### src/rtl/chirp_sweeper.sv
// Chirp sweeper: steps a registered tuning word from f_start toward f_stop
// in f_inc increments, holding each word for a programmable dwell period.
// Mode 0 performs one up-sweep and pulses done; mode 1 sweeps a continuous
// triangle between f_start and f_stop until aborted or reset.
module chirp_sweeper (
    input  logic        clk,
    input  logic        reset,
    input  logic        start,
    input  logic        abort,
    input  logic        mode,
    input  logic [31:0] f_start,
    input  logic [31:0] f_stop,
    input  logic [31:0] f_inc,
    input  logic [15:0] dwell,
    output logic [31:0] phase_step,
    output logic        busy,
    output logic        done
);

    localparam int unsigned WORD_W  = 32;
    localparam int unsigned DWELL_W = 16;

    typedef enum logic [1:0] {
        IDLE = 2'd0,
        UP   = 2'd1,
        DOWN = 2'd2
    } state_t;

    state_t              state_q;
    state_t              state_d;

    logic [WORD_W-1:0]   phase_d;
    logic                busy_d;
    logic                done_d;
    logic [DWELL_W-1:0]  cnt_q;
    logic [DWELL_W-1:0]  cnt_d;

    // Configuration captured at the accepted start edge
    logic [WORD_W-1:0]   start_q;
    logic [WORD_W-1:0]   stop_q;
    logic [WORD_W-1:0]   inc_q;
    logic [DWELL_W-1:0]  dwell_q;
    logic                mode_q;
    logic                cfg_load;

    // Dwell reload values: a dwell of 0 behaves as 1, so reload is max(dwell,1)-1
    logic [DWELL_W-1:0]  reload_new;
    logic [DWELL_W-1:0]  reload_cur;

    // 33-bit arithmetic so carry out / borrow are visible
    logic [WORD_W:0]     sum;
    logic [WORD_W:0]     diff;
    logic                borrow;

    // Reload values and next-word arithmetic
    always_comb begin
        reload_new = (dwell == '0)   ? '0 : dwell   - DWELL_W'(1);
        reload_cur = (dwell_q == '0) ? '0 : dwell_q - DWELL_W'(1);
        sum        = {1'b0, phase_step} + {1'b0, inc_q};
        diff       = {1'b0, phase_step} - {1'b0, inc_q};
        borrow     = diff[WORD_W];
    end

    // State, output and dwell-counter registers
    always_ff @(posedge clk or posedge reset) begin
        if (reset) begin
            state_q    <= IDLE;
            phase_step <= '0;
            busy       <= 1'b0;
            done       <= 1'b0;
            cnt_q      <= '0;
        end else begin
            state_q    <= state_d;
            phase_step <= phase_d;
            busy       <= busy_d;
            done       <= done_d;
            cnt_q      <= cnt_d;
        end
    end

    // Configuration latch, written only on an accepted start
    always_ff @(posedge clk or posedge reset) begin
        if (reset) begin
            start_q <= '0;
            stop_q  <= '0;
            inc_q   <= '0;
            dwell_q <= '0;
            mode_q  <= 1'b0;
        end else if (cfg_load) begin
            start_q <= f_start;
            stop_q  <= f_stop;
            inc_q   <= f_inc;
            dwell_q <= dwell;
            mode_q  <= mode;
        end
    end

    // Next-state and next-output logic
    always_comb begin
        state_d  = state_q;
        phase_d  = phase_step;
        busy_d   = busy;
        done_d   = 1'b0;
        cnt_d    = cnt_q;
        cfg_load = 1'b0;

        case (state_q)
            IDLE: begin
                // Abort wins over a simultaneous start
                if (start && !abort) begin
                    cfg_load = 1'b1;
                    phase_d  = f_start;
                    if (f_inc == '0 || f_stop <= f_start) begin
                        // Nothing to sweep: report completion immediately
                        done_d = 1'b1;
                        busy_d = 1'b0;
                    end else begin
                        state_d = UP;
                        busy_d  = 1'b1;
                        cnt_d   = reload_new;
                    end
                end
            end

            UP: begin
                if (abort) begin
                    state_d = IDLE;
                    phase_d = '0;
                    busy_d  = 1'b0;
                    cnt_d   = '0;
                end else if (cnt_q != '0) begin
                    cnt_d = cnt_q - DWELL_W'(1);
                end else begin
                    cnt_d = reload_cur;
                    if (sum >= {1'b0, stop_q}) begin
                        // Clamp at the upper word; never wrap
                        phase_d = stop_q;
                        if (mode_q) begin
                            state_d = DOWN;
                        end else begin
                            state_d = IDLE;
                            busy_d  = 1'b0;
                            done_d  = 1'b1;
                            cnt_d   = '0;
                        end
                    end else begin
                        phase_d = sum[WORD_W-1:0];
                    end
                end
            end

            DOWN: begin
                if (abort) begin
                    state_d = IDLE;
                    phase_d = '0;
                    busy_d  = 1'b0;
                    cnt_d   = '0;
                end else if (cnt_q != '0) begin
                    cnt_d = cnt_q - DWELL_W'(1);
                end else begin
                    cnt_d = reload_cur;
                    if (borrow || diff[WORD_W-1:0] <= start_q) begin
                        // Clamp at the lower word and turn around
                        phase_d = start_q;
                        state_d = UP;
                    end else begin
                        phase_d = diff[WORD_W-1:0];
                    end
                end
            end

            default: begin
                state_d = IDLE;
                phase_d = '0;
                busy_d  = 1'b0;
                cnt_d   = '0;
            end
        endcase
    end

endmodule

### config.mk
export PLATFORM = ihp-sg13g2
export DESIGN_NAME = chirp_sweeper
export DESIGN_NICKNAME = d
export VERILOG_FILES = /design/src/rtl/chirp_sweeper.sv
export SDC_FILE = /design/constraint.sdc
export NUM_CORES = 1
export LEC_CHECK = 0
export BUFFER_PORTS_ARGS = -buffer_cell sg13g2_buf_2
export CORE_ASPECT_RATIO = 0.9
export CORE_MARGIN = 20
export CORE_UTILIZATION = 35
export DETAILED_ROUTE_END_ITERATION = 6
export SLEW_MARGIN = 20
export SYNTH_ARGS = -nofsm -noshare
export SYNTH_HDL_FRONTEND = slang
export SYNTH_SLANG_ARGS = --single-unit
### constraint.sdc
create_clock -name clk -period 10.4 [get_ports clk]
set_clock_uncertainty 0.15 [all_clocks]
set_input_delay 0.52 -clock clk [delete_from_list [all_inputs] [get_ports clk]]
set_output_delay 0.52 -clock clk [all_outputs]
set_load 0.05 [all_outputs]
==> metrics.md, run 1 <==
| Metric | Value |
|---|---|
| Run status | `finished with violations` |
| Failing checks | `max-fanout violations` |
| Initial core utilization | `35.5%` |
| Final max-slew violation count | `0` |
| Final worst-path cycle share | `51.7%` |
| IO Pins | `151` |
| CP max stage delay | `0.60 ns` |
| Buffer and inverter count on the worst path | `3` |
| Setup crit end kind | `register` |
| Dominant cells by area after synthesis | `dfrbpq_1 27%, o21ai_1 7.1%, mux2_1 6.2%` |
| CP delay by family, top | `compound AO/OA/AOI/OAI gates` |
| Core area | `83100 sq um` |
| Slew at the pin closest to its max-slew limit | `0.701 ns` |
| CP cell instances | `buf_1 -> xnor2_1 -> nor4_1 -> a221oi_1 -> a21oi_1 -> or4_1 -> mux2_1 -> nand4_1 -> nor4_1 -> a221oi_1 -> a221oi_1 -> o21ai_1 -> or3_1 -> a22oi_1 -> buf_1 -> buf_1 -> nor2_1 -> a221oi_1 -> and2_1 -> a221oi_1` |
| Seq/Total Area, Yosys | `27.4%` |
| MaxCap Viol Count | `0` |
| FF+latch count, synth | `165` |
| Clk slew on worst S/H paths | `0.02 ns` |
| Drt drc | `0` |
| Latest clock arrival within the worst-skew pair | `0.30 ns` |
| DR top layer | `Metal5` |
| Total Nets Final | `2528` |
| Share of the synthesized area in the top cell type | `27.4%` |
| H-tree depth | `5` |
| Largest net degree at the start of global routing | `17` |
| Routability cong. | `0.534` |
| Clock Root Buffer | `buf_16` |
| Max FO, Critical Path | `8` |
| N_taps | `0` |
| Post-CTS Hold Buffers | `0` |
| Crit path top cell by count | `a221oi_1` |
| Post_cts resized | `0` |
| WP data arrival | `5.39 ns` |
| Post-CTS Setup Repair Bufs | `0` |
| Synth Instances | `2322` |
| Mapped cell area | `29500 sq um` |
| Post-Route WL | `81100 um` |
| Die Area | `109000 sq um` |
| GR Overflow Total | `0` |
| Routed len/inst | `33.6 um` |
| F_max | `0.186 GHz` |
| Yosys warnings | `1` |
| Min-Delay Path Class | `reg -> reg` |
| Hold Vio Cnt, Final | `0` |
| Unique masters post-synth | `37` |
| Initial DRT Pass Iterations | `4` |
| Port Buffers | `150` |
| Drt via density | `7.11` |
| WL Metal3 | `38100 um` |
| Initial antenna violation count | `0` |
| N_diodes | `0` |
| CTS sink cnt | `165` |
| HPWL after detailed placement | `66400 um` |
| Slowest stage cell on the critical path | `a221oi_1` |
| Max Root-Sink Buffers | `3` |
| Metal2 WL | `37500 um` |
| Area grow syn2layout | `7.78%` |
| Metal4 Wirelength | `5350 um` |
| First-pass GRT wire length | `120000 um` |
| Main synth FF type | `dfrbpq_1` |
| Post-synth top area cell | `dfrbpq_1` |
| CTS tree | `built` |
| Initial DRC count | `1284` |
| Commonest non-fill, non-tap cells in the layout | `231 x o21ai_1, 226 x nand2_1, 165 x dfrbpq_1` |
| Syn_area_per_cell | `12.7 sq um` |
| Most common library cell in the layout ignoring fill and taps | `o21ai_1` |
| FP Rows | `72` |
| Vias in the first global route | `16.8k` |
| Setup TNS | `0 ns` |
| Post-Syn Nets | `2439` |
| GR Util All Layers | `9.48%` |
| Chip height | `315 um` |
| Via Count | `17.2k` |
| Share of layout cells above drive strength 1 | `8.99%` |
| RSZ-0062 raised after global routing | `no` |
| Max-fanout violation count | `1` |
| Setup-failing EPs final | `0` |
| Slew Limit Headroom | `72.0%` |
| Req. time, crit path | `10.41 ns` |
| Critical path class | `reg -> reg` |
| Die width | `346 um` |
| CP Launch Type | `register` |
| Total CTS buffers | `49` |
| Fin crit period | `5.38 ns` |
| Final ANT Viol Nets | `0` |
| Filler cells | `5376` |
[layer usage]
layer   global-route usage [%]  vias up
Metal5                       0        -
Metal2                    21.7     8063
Metal1                       -     8315
Metal3                    16.1      777
Metal4                   0.743       14
[logic make-up (layout without fill, tap and decap cells)]
| group | Yosys count | after routing | share of synthesized area (%) |
|---|---|---|---|
| AND/OR/NAND/NOR | 976 | 976 | 29.5 |
| AO/OA/AOI/OAI | 551 | 551 | 19.6 |
| buffers and inverters | 395 | 487 | 10.7 |
| flip-flops | 165 | 165 | 27.4 |
| XOR/XNOR | 134 | 134 | 6.60 |
| multiplexers | 101 | 101 | 6.22 |
[flip-flops by register name (all words and copies together), names as in the netlist]
register,count
busy,1
cnt_q,16
done,1
dwell_q,16
inc_q,32
mode_q,1
phase_step,32
start_q,32
state_q,2
stop_q,32
[cell usage after synthesis (44+ instances only)]
cell	count
o21ai_1	231
nand2_1	226
buf_1	191
dfrbpq_1	165
nor2_1	164
a21oi_1	125
inv_1	125
mux2_1	101
nand3_1	98
xnor2_1	91
nand2b_1	88
a221oi_1	84
nor2b_1	71
nor3_1	64
a22oi_1	54
a21o_1	52
nor4_1	52
and2_1	51
buf_2	44
[metrics by stage]
| stage | utilization (%) | instances | setup slack [ns] | hold slack, ns | area, sq um |
|---|---|---|---|---|---|
| floorplan | - | 2322 | 6.72 | 0.130 | 29500 |
| global placement | 35.5 | 2360 | 5.26 | 0.141 | 29500 |
| detailed placement | 35.5 | 2360 | 5.18 | 0.155 | 29500 |
| CTS | 38.2 | 2414 | 5.15 | 0.161 | 31800 |
| global route | 38.2 | 2414 | 4.73 | 0.175 | 31800 |
| finish | 38.2 | 2414 | 5.02 | 0.161 | 31800 |
[final timing paths]
path / start / endpoint / depth (start not counted) / slack, ns
max: phase_step[5] / phase_step[9] / 20 / 5.02
min: cnt_q[13] / cnt_q[13] / 2 / 0.16
max reg2reg: phase_step[5] / phase_step[9] / 20 / 5.02
min reg2reg: cnt_q[13] / cnt_q[13] / 2 / 0.16
max in group asynchronous: reset / inc_q[9] / 7 / 8.24
min in group asynchronous: reset / dwell_q[13] / 2 / 0.46
[tightest hold or removal path, cell delays in order, from the launching register on]
cell and delay, ns:
dfrbpq_1 0.19, nand2_1 0.04, o21ai_1 0.04
[area by class of cell]
| cell class | instances | area (sq um) | area share [%] |
|---|---|---|---|
| clock buffer | 49 | 2220 | 7.00 |
| clock inverter | 5 | 27.2 | 0.0857 |
| inverter | 125 | 680 | 2.14 |
| multi-input combinational | 1762 | 18200 | 57.4 |
| sequential | 165 | 8080 | 25.4 |
| timing repair buffer | 308 | 2510 | 7.89 |
Power of run 1 is left out: the tool's default activity adds up to more than one toggle a clock period on the data nets, which glitch-free logic cannot reach.
==> run 2: changes to the inputs <==
Clock period 10.4 ns to 5.5 ns, I/O delays scaled along.
==> metrics.md, run 2 (same netlist as run 1, synthesis figures left out) <==
| Metric | Value |
|---|---|
| Run status | `finished with violations` |
| Failing checks | `max-fanout violations` |
| Buffer and inverter count on the worst path | `4 (+1)` |
| CP max stage delay | `0.58 ns (-0.02 ns)` |
| Final max-slew violation count | `0 (unchanged)` |
| Initial DRT Pass Iterations | `5 (+1)` |
| Fin crit period | `5.07 ns (-0.308 ns)` |
| CTS sink cnt | `165 (unchanged)` |
| H-tree depth | `5 (unchanged)` |
| Total Nets Final | `2588 (+2.4%)` |
| CP delay by family, top | `compound AO/OA/AOI/OAI gates` |
| Clk slew on worst S/H paths | `0.02 ns (about the same)` |
| CP Launch Point | `phase_step[5]` |
| Slowest stage cell on the critical path | `a221oi_1` |
| Commonest non-fill, non-tap cells in the layout | `231 x o21ai_1, 226 x nand2_1, 165 x dfrbpq_1` |
| IO Pins | `151 (unchanged)` |
| Metal4 Wirelength | `4370 um (-18%)` |
| Largest net degree at the start of global routing | `17 (unchanged)` |
| Min-Delay Path Class | `in -> reg` |
| Most common library cell in the layout ignoring fill and taps | `o21ai_1` |
| Vias in the first global route | `16.8k (+0.21%)` |
| Multi-input logic area | `18200 sq um (unchanged)` |
| Via Count | `17.1k (-0.15%)` |
| First-pass GRT wire length | `120000 um (unchanged)` |
| Worst hold path startpoint | `f_stop[26]` |
| WP data arrival | `5.08 ns (-0.31 ns)` |
| Drt drc | `0 (unchanged)` |
| Total CTS buffers | `49 (unchanged)` |
| CTS tree | `built` |
| HPWL after detailed placement | `65900 um (-0.75%)` |
| Die width | `346 um (unchanged)` |
| Initial core utilization | `35.5% (unchanged)` |
| Core area | `83100 sq um (unchanged)` |
| Drt via density | `6.93 (-2.6%)` |
| Routed len/inst | `32.5 um (-3.4%)` |
| Setup-failing EPs final | `0 (unchanged)` |
| Final ANT Viol Nets | `0 (unchanged)` |
| CP Launch Type | `register` |
| RSZ-0062 raised after global routing | `no` |
| Filler cells | `5341 (-0.65%)` |
| Routability cong. | `0.548 (+2.7%)` |
| Crit path top cell by count | `a221oi_1` |
| Worst r2r src | `phase_step[5]` |
| N_diodes | `0 (unchanged)` |
| FP Rows | `72 (unchanged)` |
| Post-CTS Setup Repair Bufs | `0 (unchanged)` |
| Area grow syn2layout | `11.1%` |
| CP cell instances | `buf_1 -> a21o_1 -> a221oi_1 -> o21ai_1 -> a221oi_1 -> buf_1 -> a21oi_1 -> nor4_1 -> nand4_1 -> a221oi_1 -> nor4_1 -> a221oi_1 -> a221oi_1 -> o21ai_1 -> or3_1 -> a22oi_1 -> buf_4 -> buf_1 -> nor2_1 -> a221oi_1 -> a21o_1 -> a22oi_1` |
| Slew at the pin closest to its max-slew limit | `0.800 ns (+0.0985 ns)` |
| Setup TNS | `0 ns (unchanged)` |
| N_taps | `0 (unchanged)` |
| Initial antenna violation count | `0 (unchanged)` |
| Setup crit end kind | `register` |
| Max Root-Sink Buffers | `3 (unchanged)` |
| Die Area | `109000 sq um (unchanged)` |
| GR Util All Layers | `9.40% (-0.078 points)` |
| Post-Route WL | `80300 um (-0.96%)` |
| MaxCap Viol Count | `0 (unchanged)` |
| Flip-flop and latch area | `8080 sq um (unchanged)` |
| Latest clock arrival within the worst-skew pair | `0.31 ns (about the same)` |
| Max FO, Critical Path | `8 (unchanged)` |
| WL Metal3 | `38200 um (+0.27%)` |
| Metal2 WL | `37600 um (+0.23%)` |
| Critical path class | `reg -> reg` |
| GR Overflow Total | `0 (unchanged)` |
| Slew Limit Headroom | `68.1% (-3.9 points)` |
| Share of layout cells above drive strength 1 | `8.85% (-0.14 points)` |
| Chip height | `315 um (unchanged)` |
| Max-fanout violation count | `1 (unchanged)` |
| Hold Vio Cnt, Final | `0 (unchanged)` |
| Port Buffers | `150 (unchanged)` |
| Req. time, crit path | `5.51 ns (-4.90 ns)` |
| Clock Root Buffer | `buf_16` |
| F_max | `0.197 GHz (+6.1%)` |
| Initial DRC count | `1252 (-2.5%)` |
| Final worst-path cycle share | `92.2% (+40 points)` |
-- run 2: cell types whose count changed in the layout (fill, tap and decap cells not counted) --
cell and delta:
buf_2 +1, buf_4 +1, dlygate4sd3_1 +58
-- run 2: final timing paths --
kind	to	slack, ns	depth (start not counted)
setup reg to reg	phase_step[0]	0.43	22
setup / recovery	phase_step[0]	0.43	22
hold reg to reg	cnt_q[11]	0.16	2
hold / removal	stop_q[26]	0.03	3
min in group asynchronous	dwell_q[9]	0.21	2
max in group asynchronous	inc_q[17]	3.68	7
-- run 2: what timing repair did --
item | 4_1_cts | 5_1_grt
hold buffers | 43 | 15
gates resized for setup | 0 | 0
endpoints found under the hold margin | 43 | 15
-- run 2: worst register-to-register path: cells and delay by family, from the launching register on --
kind | cells | stage delay, ns
buffers and inverters | 4 | 0.77
AND/OR/NAND/NOR | 5 | 1.20
AO/OA/AOI/OAI | 13 | 2.62
flip-flops | 1 | 0.19
-- run 2: layer usage --
metal	GRT usage, %	part of all wire (%)
Metal2	21.5	47
Metal3	16.2	48
Metal4	0.483	5.4
Metal5	0	0.19
-- run 2: layout make-up --
type,instances,area share [%]
Clock buffer,49,6.79
Clock inverter,5,0.0831
Inverter,125,2.08
Multi-Input combinational cell,1762,55.7
Sequential cell,165,24.7
Timing Repair Buffer,368,10.6
-- run 2: per-stage QoR --
step                instance area [sq um]  hold WS, ns  instances  setup slack, ns  utilization, %
floorplan                           29500        0.130       2322             1.90               -
global placement                    29500        0.142       2362            0.640            35.5
detailed placement                  29500        0.149       2362            0.510            35.5
CTS                                 32500    0.0000110       2459            0.473            39.1
global route                        32700      0.00155       2474          0.00479            39.4
finish                              32700       0.0286       2474            0.430            39.4
Power of run 2 is left out for the same reason.
